==> config.mk <==
export PLATFORM = ihp-sg13g2
export DESIGN_NAME = qsys_regrw_arbiter
export DESIGN_NICKNAME = d
export VERILOG_FILES = /design/src/rtl/qsys_regrw_pkg.sv /design/src/rtl/rr_arb2.sv /design/src/rtl/qsys_regrw_arbiter.sv
export SDC_FILE = /design/constraint.sdc
export NUM_CORES = 1
export LEC_CHECK = 0
export ABC_CLOCK_PERIOD_IN_PS = 1800
export BUFFER_PORTS_ARGS = -buffer_cell sg13g2_buf_2
export CORE_UTILIZATION = 36
export DETAILED_ROUTE_END_ITERATION = 8
export PLACE_DENSITY = 0.56
export SYNTH_ARGS = -nofsm -noshare
export SYNTH_HDL_FRONTEND = slang
export SYNTH_SLANG_ARGS = --single-unit
export TNS_END_PERCENT = 30
==> constraint.sdc <==
create_clock -name csi_MCLK_clk -period 1.8 [get_ports csi_MCLK_clk]
set_input_delay 0.36 -clock csi_MCLK_clk [delete_from_list [all_inputs] [get_ports csi_MCLK_clk]]
set_output_delay 0.36 -clock csi_MCLK_clk [all_outputs]
set_load 0.02 [all_outputs]
==> src/rtl/qsys_regrw_pkg.sv <==
// rtl/qsys_regrw_pkg.sv - shared types and constants for the register R/W arbiter
//
// Purpose: arbiter FSM state encoding, requester port identifiers and the
// default read data returned when a slave transfer is aborted by the watchdog.

package qsys_regrw_pkg;

  typedef enum logic [1:0] {
    IDLE = 2'd0,
    BUSY = 2'd1,
    DONE = 2'd2
  } stateT;

  localparam logic PORT_A = 1'b0;
  localparam logic PORT_B = 1'b1;

  localparam logic [31:0] DEFAULT_TIMEOUT_DATA = 32'hDEADBEEF;

endpackage

==> src/rtl/rr_arb2.sv <==
// rtl/rr_arb2.sv - two-way combinational round-robin grant
//
// Purpose: pick one of two requesters; on a tie the port that did not win
// last time is chosen.
// Ports:
//   req        in  2  request vector, bit 0 = port A, bit 1 = port B
//   lastGrant  in  1  port that completed the previous transfer
//   grant      out 1  winning port (valid only when gntValid)
//   gntValid   out 1  at least one request present

module rr_arb2
  import qsys_regrw_pkg::*;
(
  input  logic [1:0] req,
  input  logic       lastGrant,
  output logic       grant,
  output logic       gntValid
);

  always_comb begin
    gntValid = |req;
    grant    = PORT_A;
    if (req == 2'b11) begin
      grant = ~lastGrant;
    end else if (req[1]) begin
      grant = PORT_B;
    end
  end

endmodule

==> src/rtl/qsys_regrw_arbiter.sv <==
// rtl/qsys_regrw_arbiter.sv - two-port Avalon-MM arbiter in front of one register slave
//
// Purpose: round-robin arbitration between the MCU bridge (port A) and the
// internal sequencer (port B) for a single register slave. The winning command
// is registered onto the master port; the completion (waitrequest low for one
// cycle plus read data) goes back to the owning port only. A watchdog aborts
// a transfer the slave never finishes and raises a sticky error.
// Ports:
//   csi_MCLK_clk        in   1       clock
//   rsi_MRST_reset_n    in   1       synchronous active-low reset
//   avs_PA_*            slave port A (address/read/write/writedata in,
//                                     readdata/waitrequest out)
//   avs_PB_*            slave port B, same signals as port A
//   avm_M_*             master port to the register slave
//   coe_TIMEOUT_err     out  1       sticky watchdog abort flag

module qsys_regrw_arbiter
  import qsys_regrw_pkg::*;
#(
  parameter int                DATA_W       = 32,
  parameter int                ADDR_W       = 4,
  parameter int                TIMEOUT_CYC  = 255,
  parameter logic [DATA_W-1:0] TIMEOUT_DATA = DATA_W'(DEFAULT_TIMEOUT_DATA)
) (
  input  logic              csi_MCLK_clk,
  input  logic              rsi_MRST_reset_n,

  input  logic [ADDR_W-1:0] avs_PA_address,
  input  logic              avs_PA_read,
  input  logic              avs_PA_write,
  input  logic [DATA_W-1:0] avs_PA_writedata,
  output logic [DATA_W-1:0] avs_PA_readdata,
  output logic              avs_PA_waitrequest,

  input  logic [ADDR_W-1:0] avs_PB_address,
  input  logic              avs_PB_read,
  input  logic              avs_PB_write,
  input  logic [DATA_W-1:0] avs_PB_writedata,
  output logic [DATA_W-1:0] avs_PB_readdata,
  output logic              avs_PB_waitrequest,

  output logic [ADDR_W-1:0] avm_M_address,
  output logic              avm_M_read,
  output logic              avm_M_write,
  output logic [DATA_W-1:0] avm_M_writedata,
  input  logic [DATA_W-1:0] avm_M_readdata,
  input  logic              avm_M_waitrequest,

  output logic              coe_TIMEOUT_err
);

  // Counter only has to reach TIMEOUT_CYC-1.
  localparam int CNT_W = (TIMEOUT_CYC > 1) ? $clog2(TIMEOUT_CYC) : 1;
  localparam logic [CNT_W-1:0] TO_LAST =
    (TIMEOUT_CYC == 0) ? '0 : CNT_W'(TIMEOUT_CYC - 1);

  stateT             state;
  stateT             nextState;
  logic              owner;
  logic              lastGrant;
  logic              grant;
  logic              gntValid;
  logic              reqA;
  logic              reqB;
  logic              loadCmd;
  logic              finishCmd;
  logic              abortCmd;
  logic              timeoutHit;
  logic [CNT_W-1:0]  toCount;
  logic [DATA_W-1:0] captureData;

  assign reqA = avs_PA_read | avs_PA_write;
  assign reqB = avs_PB_read | avs_PB_write;

  // Only the owner is released, and only in DONE; reset stalls everyone.
  assign avs_PA_waitrequest = !rsi_MRST_reset_n ||
                              (reqA && !(state == DONE && owner == PORT_A));
  assign avs_PB_waitrequest = !rsi_MRST_reset_n ||
                              (reqB && !(state == DONE && owner == PORT_B));

  assign timeoutHit  = (TIMEOUT_CYC != 0) && (toCount == TO_LAST);
  assign captureData = abortCmd ? TIMEOUT_DATA : avm_M_readdata;

  rr_arb2 uArb (
    .req      ({reqB, reqA}),
    .lastGrant(lastGrant),
    .grant    (grant),
    .gntValid (gntValid)
  );

  always_comb begin
    nextState = state;
    loadCmd   = 1'b0;
    finishCmd = 1'b0;
    abortCmd  = 1'b0;
    case (state)
      IDLE: begin
        if (gntValid) begin
          loadCmd   = 1'b1;
          nextState = BUSY;
        end
      end
      BUSY: begin
        if (!avm_M_waitrequest) begin
          finishCmd = 1'b1;
          nextState = DONE;
        end else if (timeoutHit) begin
          abortCmd  = 1'b1;
          nextState = DONE;
        end
      end
      DONE:    nextState = IDLE;
      default: nextState = IDLE;
    endcase
  end

  always_ff @(posedge csi_MCLK_clk) begin
    if (!rsi_MRST_reset_n) begin
      state           <= IDLE;
      owner           <= PORT_A;
      lastGrant       <= PORT_B;
      avm_M_read      <= 1'b0;
      avm_M_write     <= 1'b0;
      avm_M_address   <= '0;
      avm_M_writedata <= '0;
      toCount         <= '0;
      coe_TIMEOUT_err <= 1'b0;
      avs_PA_readdata <= '0;
      avs_PB_readdata <= '0;
    end else begin
      state <= nextState;

      // read&write together is a write, so read is only the non-write case.
      if (loadCmd) begin
        owner   <= grant;
        toCount <= '0;
        if (grant == PORT_B) begin
          avm_M_address   <= avs_PB_address;
          avm_M_writedata <= avs_PB_writedata;
          avm_M_write     <= avs_PB_write;
          avm_M_read      <= !avs_PB_write;
        end else begin
          avm_M_address   <= avs_PA_address;
          avm_M_writedata <= avs_PA_writedata;
          avm_M_write     <= avs_PA_write;
          avm_M_read      <= !avs_PA_write;
        end
      end

      // Result lands directly in the owner's readdata so it is valid in DONE
      // and held until that port's next completion.
      if (finishCmd || abortCmd) begin
        avm_M_read  <= 1'b0;
        avm_M_write <= 1'b0;
        if (owner == PORT_B) begin
          avs_PB_readdata <= captureData;
        end else begin
          avs_PA_readdata <= captureData;
        end
      end

      if (abortCmd) begin
        coe_TIMEOUT_err <= 1'b1;
      end

      if (state == BUSY && avm_M_waitrequest && !timeoutHit) begin
        toCount <= toCount + CNT_W'(1);
      end

      if (state == DONE) begin
        lastGrant <= owner;
        toCount   <= '0;
      end
    end
  end

endmodule
==> reports/qor.csv, run 1 <==
stage;metric;value;unit
die;die footprint;43000;sq um
clocking;CTS Hold Buffers Added;0;
global_routing;maximum number of pins on one net before global-route repair;17;
clocking;number of setup buffers added after CTS;0;
worst_setup_path;first element of the critical path;owner$_SDFFE_PN0P_;
worst_setup_path;Crit. End Element;output port;
place;DP Cell Count;989;
routing;# DRC;0;
layout;share of layout cells above drive strength 1;0.261;
job;count of maximum capacitance violations;0;
sta;RSZ-0062 raised after global routing;false;
pwr;leakage power of the design;979;nW
synthesis;Most used DFF post-synth;dfrbpq_1;
layout;most frequent cells in the layout;219 x buf_2, 174 x inv_1, 115 x dfrbpq_1, 115 x tiehi, 65 x buf_1;
worst_setup_path;data arrival time at the worst-slack endpoint;1.18;ns
synthesis;simple-gate share of the synthesized area;0.0919;
worst_setup_path;max incr delay on CP;0.23;ns
synthesis;post-synthesis register bit count;115;
die;Core ar.;29200;sq um
routing;first-pass iteration count of the detailed router;4;
synthesis;cells taking the most area after synthesis;dfrbpq_1 53%, inv_1 8.2%, a221oi_1 7.2%;
synthesis;mapped cell area;10700;sq um
global_routing;total gr overflow;0;
run_status;run status;finished, violations left;
sta;final clock skew;0.00590;ns
synthesis;main combinational cell family by area after synthesis;compound AO/OA/AOI/OAI gates;
sta;final critical path time including I/O delays and setup;1.54;ns
place;routability congestion estimate;0.591;
routing;DRT Wirelength;26200;um
synthesis;warning count from the yosys run;1;
sta;highest attainable clock frequency;649;MHz
global_routing;vias in the first global route;5751;
global_routing;gr usage total;0.0816;
routing;Avg WL per Cell;24.9;um
min_path;hold crit path type;input port to register;
routing;iteration-0 DRC count of the detailed router;243;
layout;post-layout net count;1151;
place;Detail Placement HPWL;21000;um
layout;number of antenna diodes;0;
worst_setup_path;maximum fanout encountered on the critical timing path;8;
sta;number of hold violations in the final report;0;
worst_setup_path;crit path max-delay cell type;dfrbpq_1;
clocking;count of cells resized by post-cts repair;0;
synthesis;sequential element share of the synthesized area;0.526;
clocking;clock insertion delay at the later pin of the skew report;0.37;ns
routing;Metal2 wire length;14100;um
min_path;HP Start;avm_M_readdata[3];
sta;total negative slack;0;ns
clocking;number of buffers added by the clock tree synthesis step;49;
worst_setup_path;critical path type;register to output port;
clocking;H-tree levels;5;
routing;vias post-DR;5415;
sta;number of max-slew violations in the final report;0;
layout;non-filler cells, final;1051;
run_status;violations in the final reports;fanout limit;
routing;number of antenna-violating nets in the routed design;0;
clocking;clock sink count;115;
synthesis;share of synthesized area spent on multiplexers;0.0661;
layout;most common library cell in the layout ignoring fill and taps;buf_2;
clocking;clock-pin slew on the worst setup and hold paths;0.02;ns
synthesis;post-synthesis cell count;641;
sta;max-fanout violation count;1;
pwr;cell area power density;546;nW/um^2
synthesis;compound-gate portion of the synthesized area;0.172;
place;port buffer count;215;
global_routing;wire length of the first global-routing pass;39200;um
synthesis;area share of the largest cell type after synthesis;0.526;
clocking;largest buffer count on any clock path;3;
synthesis;cell type with the highest aggregate area in the netlist;dfrbpq_1;
die;number of tap instances;0;
sta;relative slew slack;0.831;
worst_setup_path;Worst EP required;1.44;ns
layout;area overhead of the layout relative to synthesis;39.5;%
synthesis;xor/xnor share of the synthesized area;0;
worst_setup_path;launch instance of the worst register-to-register path;toCount[4]$_SDFFE_PP0P_;
pwr;peak supply drop;8.76;mV
sta;pin slew with the least headroom to its limit;0.425;ns
die;die outline height;207;um
routing;DR WL Metal4;329;um
synthesis;mean area per synthesized cell;16.7;sq um
routing;vias per cell;5.15;
die;std cell rows;45;
sta;Final Setup Violations;0;
sta;period utilisation layout;0.856;
routing;Detail Route Metal3 WL;11700;um
die;I/O pin cnt;216;
clocking;clock tree from TritonCTS;done;
layout;FILL cells;1724;
die;x dimension of the die;207;um
die;initial standard-cell utilization of the core;0.366;
clocking;clock root cell;buf_8;
sta;worst slack on hold paths;0.188;ns
worst_setup_path;cell-by-cell trace of the critical path;inv_1, nor2_1, o21ai_1, buf_2;
worst_setup_path;category of the worst setup path launch point;register;
synthesis;Distinct cells, synth;31;
global_routing;antenna violations before repair;0;
-- flip-flops by register name, summed over array words and instances (netlist names), 2 cells and up --
register,cells
toCount,8
avm_M_writedata,32
state,2
avm_M_address,4
avs_PB_readdata,32
avs_PA_readdata,32
-- synth_stat cells, types with 3 or more instances --
cell type and n:
buf_4 4, and2_1 5, buf_8 4, dfrbpq_1 115, buf_1 20, nand3_1 7, nand2b_1 4, a221oi_1 53
nor3_1 4, buf_2 19, o21ai_1 60, mux2_1 39, nor2_1 27, and4_1 3, inv_1 161, nor4_1 24
or3_1 4, nand2_1 11, buf_16 4, a21oi_1 57
-- logic make-up (layout without fill, tap and decap cells) --
| group | after synthesis | count (layout) |
|---|---|---|
| other | 1 | 115 |
| and+or+nand+nor | 103 | 103 |
| AOI/OAI and AO/OA | 171 | 171 |
| DFF | 115 | 115 |
| buffers and inverters | 212 | 508 |
| muxes | 39 | 39 |
-- area by class of cell --
type                    count  area [sq um]  area share
flip-flops and latches    115          5630       0.377
multi-input cells         313          3540       0.237
repair buffers            285          2470       0.166
clock buffers              49          1500       0.101
inverters                 161           876      0.0587
tie cells                 115           835      0.0559
clock inverters            13          70.8     0.00474
-- critical path, delay by kind of cell, from the launching register on --
family,cells,cell delay (ns)
buffers and inverters,2,0.34
DFF,1,0.23
and+or+nand+nor,1,0.10
AOI/OAI and AO/OA,1,0.14
-- final timing paths --
check	depth (start not counted)	slack, ns	end
setup / recovery	4	0.26	avs_PB_waitrequest
hold / removal	3	0.19	avs_PA_readdata[3]$_SDFFE_PN0P_
setup reg to reg	5	0.35	avs_PA_readdata[28]$_SDFFE_PN0P_
hold reg to reg	2	0.28	coe_TIMEOUT_err$_SDFFE_PN0P_
-- stage by stage --
step,total power [mW],instance area (sq um),util,setup slack (ns)
6_report,8.16,14900,0.511,0.259
5_1_grt,8.44,14900,0.511,0.107
4_1_cts,8.20,14900,0.511,0.180
3_5_place_dp,4.49,13400,0.457,0.325
3_3_place_gp,4.49,13400,0.457,0.332
2_1_floorplan,4.19,11500,-,0.485
-- layer usage --
layer / up-vias / part of all wire / track usage
Metal5: - / 0 / 0
Metal1: 2940 / - / -
Metal3: 34 / 0.45 / 0.133
Metal4: 0 / 0.013 / 0
Metal2: 2441 / 0.54 / 0.200
-- where the power goes --
group	internal, mW	total (mW)	switching, mW
sequential	3.67	3.73	0.0610
clock	2.65	3.69	1.04
combinational	0.298	0.735	0.436
total	6.62	8.16	1.54
Note: power is estimated with default switching activity, not from simulation.
==> run 2: changes to the inputs <==
Settings changed: CORE_UTILIZATION 36 to 50, PLACE_DENSITY 0.56 to 0.76.
==> reports/qor.csv, run 2 (synthesis results as in run 1) <==
stage;metric;value;unit;change
run_status;run status;finished, violations left;;
run_status;violations in the final reports;fanout limit;;
layout;most common library cell in the layout ignoring fill and taps;buf_2;;
worst_setup_path;critical path type;register to output port;;
pwr;Internal Pwr Total;6.62;mW;about the same
place;port buffer count;215;;unchanged
worst_setup_path;cell-by-cell trace of the critical path;nand2b_1, nor2_1, o21ai_1, buf_2;;
clocking;number of setup buffers added after CTS;0;;unchanged
worst_setup_path;category of the worst setup path launch point;register;;
layout;area overhead of the layout relative to synthesis;39.6;%;about the same
pwr;peak supply drop;5.49;mV;-37%
clocking;clock-pin slew on the worst setup and hold paths;0.02;ns;about the same
sta;pin slew with the least headroom to its limit;0.385;ns;-0.0397 ns
layout;multi-input logic area;3540;sq um;unchanged
clocking;clock insertion delay at the later pin of the skew report;0.36;ns;about the same
pwr;clock network fraction of design power;0.453;;about the same
layout;post-layout net count;1152;;+0.087%
layout;non-filler cells, final;1052;;+0.095%
worst_setup_path;Crit. End Element;output port;;
sta;RSZ-0062 raised after global routing;false;;
routing;number of antenna-violating nets in the routed design;0;;unchanged
layout;sequential cell area in the final layout;5630;sq um;unchanged
routing;Avg WL per Cell;23.9;um;-4.0%
routing;iteration-0 DRC count of the detailed router;319;;+31%
clocking;number of buffers added by the clock tree synthesis step;49;;unchanged
place;Detail Placement HPWL;19700;um;-6.1%
place;DP Cell Count;990;;+0.10%
worst_setup_path;Worst EP required;1.44;ns;about the same
worst_setup_path;worst path bufs/invs;1;;-1
worst_setup_path;maximum fanout encountered on the critical timing path;5;;-3
sta;max-fanout violation count;1;;unchanged
pwr;fraction of power spent switching nets;0.188;;-0.000468
min_path;hold crit path type;input port to register;;
global_routing;maximum number of pins on one net before global-route repair;17;;unchanged
pwr;proportion of power drawn by flip-flops and latches;0.457;;about the same
global_routing;wire length of the first global-routing pass;38500;um;-1.8%
routing;first-pass iteration count of the detailed router;4;;unchanged
die;die footprint;32900;sq um;-24%
global_routing;total gr overflow;0;;unchanged
global_routing;antenna violations before repair;0;;unchanged
clocking;clock root cell;buf_8;;
clocking;H-tree levels;5;;unchanged
sta;period utilisation layout;0.822;;-0.0335
pwr;net load switching power;1.53;mW;-0.32%
sta;number of max-slew violations in the final report;0;;unchanged
layout;share of layout cells above drive strength 1;0.260;;-0.00120
pwr;cell area power density;545;nW/um^2;-0.17%
worst_setup_path;family with the most delay on the worst path;simple AND/OR/NAND/NOR gates;;
sta;total negative slack;0;ns;unchanged
clocking;clock tree from TritonCTS;done;;
worst_setup_path;max incr delay on CP;0.23;ns;about the same
clocking;clock sink count;115;;unchanged
layout;most frequent cells in the layout;218 x buf_2, 174 x inv_1, 115 x dfrbpq_1, 115 x tiehi, 67 x buf_1;;
layout;Final Core Density;0.713;;+0.202
routing;vias per cell;5.32;;+3.3%
clocking;CTS Hold Buffers Added;0;;unchanged
layout;registers with the most flip-flops;avm_M_writedata x32, avs_PA_readdata x32, avs_PB_readdata x32;;
routing;# DRC;0;;unchanged
clocking;largest buffer count on any clock path;3;;unchanged
worst_setup_path;data arrival time at the worst-slack endpoint;1.12;ns;-0.06 ns
die;die outline height;181;um;-13%
pwr;relative contribution of combinational cells to total power;0.090;;about the same
die;x dimension of the die;181;um;-13%
die;initial standard-cell utilization of the core;0.511;;+0.145
sta;final clock skew;0.0117;ns;+0.00584 ns
die;Core ar.;21000;sq um;-28%
die;number of tap instances;0;;unchanged
pwr;leakage power of the design;484;nW;-50%
global_routing;gr usage total;0.102;;+0.0207
layout;number of antenna diodes;0;;unchanged
die;I/O pin cnt;216;;unchanged
routing;DRT Wirelength;25100;um;-3.9%
sta;highest attainable clock frequency;675;MHz;+4.1%
sta;final critical path time including I/O delays and setup;1.48;ns;-0.0604 ns
global_routing;vias in the first global route;5787;;+0.63%
die;std cell rows;38;;-16%
routing;vias post-DR;5597;;+3.4%
place;routability congestion estimate;0.598;;+1.2%
sta;worst slack on hold paths;0.196;ns;+0.00775 ns
sta;relative slew slack;0.846;;+0.0158
clocking;count of cells resized by post-cts repair;0;;unchanged
worst_setup_path;crit path max-delay cell type;dfrbpq_1;;
layout;FILL cells;977;;-43%
job;count of maximum capacitance violations;0;;unchanged
sta;Final Setup Violations;0;;unchanged
sta;number of hold violations in the final report;0;;unchanged
==> run 2: changes by cell type in the layout (fill, tap and decap cells not counted), sizes merged <==
| cell | change |
|---|---|
| buf | +1 |
==> run 2: per-stage QoR <==
stage,total power [mW],cell area (sq um),worst slack (ns)
finish,8.15,14900,0.320
global route,8.41,14900,0.181
CTS,8.18,14900,0.294
detailed placement,4.48,13400,0.289
global placement,4.47,13400,0.323
floorplan,4.19,11500,0.485
==> run 2: worst paths after layout <==
kind	startpoint	end	slack (ns)	cells after the start
worst max register to register	toCount[4]$_SDFFE_PP0P_	avs_PA_readdata[28]$_SDFFE_PN0P_	0.38	5
worst min register to register	coe_TIMEOUT_err$_SDFFE_PN0P_	coe_TIMEOUT_err$_SDFFE_PN0P_	0.28	2
worst max-delay path	state[1]$_SDFFE_PN0P_	avs_PB_waitrequest	0.32	4
worst min-delay path	avm_M_readdata[13]	avs_PB_readdata[13]$_SDFFE_PN0P_	0.20	3
==> run 2: power groups by stage <==
stage	sequential, mW	combinational [mW]	clock (mW)
floorplan	3.83	0.359	0
global placement	3.75	0.715	0
detailed placement	3.75	0.725	0
CTS	3.73	0.731	3.72
global route	3.74	0.808	3.86
finish	3.73	0.732	3.69
==> run 2: per-layer routing <==
layer | global-route usage | wire, um
Metal2 | 0.258 | 13500
Metal4 | 0.00328 | 706
Metal5 | 0 | 20
Metal3 | 0.160 | 10900
==> run 2: area by class of cell <==
type	count	share of cell area
Multi-Input combinational cell	313	0.237
Clock inverter	13	0.00474
Inverter	161	0.0586
Clock buffer	49	0.101
Timing Repair Buffer	286	0.166
Sequential cell	115	0.377
Tie cell	115	0.0559
==> run 2: tightest hold or removal path, delay by kind of cell <==
family	cells	cell delay, ns
buf+inv	2	0.10
compound gates	1	0.06
==> run 3: changes to the inputs <==
Settings changed: ABC_AREA set to 1, ABC_CLOCK_PERIOD_IN_PS 1800 to 1220, CORE_UTILIZATION 50 to 47, PLACE_DENSITY 0.76 to 0.74.
Clock period 1.8 ns to 1.22 ns, I/O delays scaled along.
==> reports/qor.csv, run 3 <==
stage;metric;value;unit;change
run_status;run status;finished, violations left;;
run_status;violations in the final reports;fanout limit;;
routing;iteration-0 DRC count of the detailed router;349;;+9.4%
routing;Top Metal Used;Metal5;;
layout;share of layout cells above drive strength 1;0.288;;+0.0287
die;Core ar.;22400;sq um;+7.0%
layout;most common library cell in the layout ignoring fill and taps;buf_2;;
global_routing;gr usage total;0.0999;;-0.00236
worst_setup_path;Reg2Reg Setup Slack;0.08;ns;-0.30 ns
global_routing;wire length of the first global-routing pass;41100;um;+6.7%
routing;Metal2 wire length;12900;um;-4.7%
clocking;H-tree levels;5;;unchanged
clocking;number of buffers added by the clock tree synthesis step;49;;unchanged
sta;final clock skew;0.00546;ns;-0.00628 ns
sta;number of hold violations in the final report;0;;unchanged
synthesis;warning count from the yosys run;1;;unchanged
routing;first-pass iteration count of the detailed router;4;;unchanged
sta;max-fanout violation count;1;;unchanged
layout;cell area after layout;15800;sq um;+5.9%
worst_setup_path;data arrival time at the worst-slack endpoint;0.94;ns;-0.18 ns
synthesis;sequential element share of the synthesized area;0.516;;-0.0107
die;I/O pin cnt;216;;unchanged
clocking;clock-pin slew on the worst setup and hold paths;0.02;ns;about the same
global_routing;vias in the first global route;6326;;+9.3%
pwr;Power, Total;12.3;mW;+51%
clocking;clock tree from TritonCTS;done;;
layout;registers with the most flip-flops;avm_M_writedata x32, avs_PA_readdata x32, avs_PB_readdata x32;;
sta;RSZ-0062 raised after global routing;true;;
clocking;largest buffer count on any clock path;3;;unchanged
layout;non-filler cells, final;1190;;+13%
sta;total negative slack;0;ns;unchanged
die;x dimension of the die;187;um;+3.4%
worst_setup_path;Crit. End Element;output port;;
sta;worst slack on hold paths;0.0604;ns;-0.136 ns
sta;period utilisation layout;0.968;;
place;Cell Area, Placed;14100;sq um;+5.8%
global_routing;total gr overflow;0;;unchanged
layout;FILL cells;1141;;+17%
place;routability congestion estimate;0.611;;+2.1%
place;port buffer count;215;;unchanged
synthesis;Distinct cells, synth;23;;-26%
worst_setup_path;cell-by-cell trace of the critical path;buf_8, nor3_2, o21ai_1, buf_2;;
synthesis;cell type with the highest aggregate area in the netlist;dfrbpq_1;;
routing;vias post-DR;5980;;+6.8%
worst_setup_path;crit path max-delay cell type;dfrbpq_2;;
clocking;CTS Hold Buffers Added;0;;unchanged
layout;area overhead of the layout relative to synthesis;44.9;%;
routing;Detail Route Metal3 WL;12800;um;+18%
routing;vias per cell;5.03;;-5.5%
clocking;clock insertion delay at the later pin of the skew report;0.36;ns;about the same
synthesis;mapped cell area;10900;sq um;+2.1%
synthesis;Most used DFF post-synth;dfrbpq_1;;
synthesis;mean area per synthesized cell;14.6;sq um;-13%
die;std cell rows;39;;+2.6%
routing;Avg WL per Cell;22.1;um;-7.5%
synthesis;cells taking the most area after synthesis;dfrbpq_1 52%, nand2_1 9.7%, a21oi_1 8.1%;;
sta;Final Setup Violations;0;;unchanged
layout;most frequent cells in the layout;233 x buf_2, 146 x nand2_1, 115 x tiehi;;
worst_setup_path;category of the worst setup path launch point;register;;
routing;# DRC;0;;unchanged
routing;DR WL Metal4;559;um;-21%
global_routing;antenna violations before repair;0;;unchanged
sta;highest attainable clock frequency;847;MHz;
clocking;clock sink count;115;;unchanged
die;die outline height;187;um;+3.4%
synthesis;post-synthesis register bit count;115;;unchanged
die;die footprint;35100;sq um;+6.9%
place;DP Cell Count;1121;;+13%
worst_setup_path;critical path type;register to output port;;
worst_setup_path;Worst EP required;0.98;ns;-0.46 ns
synthesis;area share of the largest cell type after synthesis;0.516;;-0.0107
routing;number of antenna-violating nets in the routed design;0;;unchanged
synthesis;most repeated cell in the gate-level netlist after synthesis;nand2_1;;
die;initial standard-cell utilization of the core;0.487;;-0.0236
place;Detail Placement HPWL;20600;um;+4.7%
sta;number of max-slew violations in the final report;0;;unchanged
pwr;cell area power density;777;nW/um^2;+42%
synthesis;post-synthesis cell count;748;;+17%
job;count of maximum capacitance violations;0;;unchanged
pwr;peak supply drop;19.6;mV;+260%
synthesis;Commonest cells post-synth;146 x nand2_1, 115 x dfrbpq_1, 99 x inv_1;;
die;number of tap instances;0;;unchanged
routing;DRT Wirelength;26300;um;+4.6%
sta;pin slew with the least headroom to its limit;0.199;ns;-0.186 ns
pwr;leakage power of the design;518;nW;+7.0%
layout;number of antenna diodes;0;;unchanged
worst_setup_path;max incr delay on CP;0.20;ns;-0.03 ns
sta;relative slew slack;0.920;;+0.0741
global_routing;maximum number of pins on one net before global-route repair;17;;unchanged
min_path;hold crit path type;input port to register;;
worst_setup_path;maximum fanout encountered on the critical timing path;4;;-1
layout;post-layout net count;1290;;+12%
clocking;clock root cell;buf_8;;
sta;final critical path time including I/O delays and setup;1.18;ns;
-- run 3: cell count changes in the layout (fill, tap and decap cells not counted), moves of 16 or more --
cell | before | now
nand2_1 | 11 | 146
nand4_1 | 2 | 53
a221oi_1 | 53 | 0
o21ai_1 | 60 | 44
nor4_1 | 24 | 0
buf_8 | 34 | 50
mux2_1 | 39 | 0
inv_1 | 174 | 111
a21oi_1 | 57 | 98
nand2_2 | 0 | 17
nor2b_1 | 2 | 51
-- run 3: path summary, 6_finish.rpt --
check                                                       from                               end  cells after the start
worst min register to register  avs_PB_readdata[31]$_SDFFE_PN0P_  avs_PB_readdata[31]$_SDFFE_PN0P_                      2
worst min-delay path                         avs_PB_writedata[1]   avm_M_writedata[1]$_SDFFE_PN0P_                      3
worst max register to register           toCount[6]$_SDFFE_PP0P_  avs_PA_readdata[22]$_SDFFE_PN0P_                     10
worst max-delay path                          owner$_SDFFE_PN0P_                avs_PA_waitrequest                      4
-- run 3: what timing repair did --
action	CTS	global route
setup buffers	0	7
gates resized for setup	3	11
setup endpoints to repair	2	37
endpoints found under the hold margin	0	0
pin swaps	1	2
-- run 3: logic make-up (layout without fill, tap and decap cells) --
group | Yosys count | after routing | share of synthesized area
other | 1 | 115 | 0.000664
buffers and inverters | 157 | 485 | 0.106
AND/OR/NAND/NOR | 330 | 330 | 0.256
AO/OA/AOI/OAI | 145 | 145 | 0.122
flip-flops | 115 | 115 | 0.516
-- run 3: where the power goes --
part	total, mW	switching [mW]	internal, mW
combinational	1.34	0.778	0.563
clock	5.41	1.50	3.91
sequential	5.55	0.0958	5.45
-- run 3: cell type report --
cell class	count	area, sq um	area share
clock buffer	49	1500	0.0950
sequential	115	5640	0.356
inverter	105	595	0.0376
tie	115	835	0.0527
clock inverter	13	70.8	0.00447
multi-input combinational	475	4140	0.261
timing repair buffer	318	3050	0.193
-- run 3: stage by stage --
stage                     setup slack, ns  utilization
after floorplan                     0.246            -
after global placement             0.0658        0.630
after detailed placement           0.0274        0.631
after CTS                          0.0128        0.701
after global routing              -0.0427        0.706
final                              0.0391        0.706
-- run 3: worst max-delay path: cells and delay by family (launching register included) --
family	cells	cell delay, ns
flops	1	0.20
buf+inv	2	0.19
simple gates	1	0.11
compound gates	1	0.09
-- run 3: metal layers --
metal	global-route usage	vias to the layer above
Metal1	-	3243
Metal2	0.234	2638
Metal3	0.172	97
Metal4	0.000503	2
Metal5	0	-
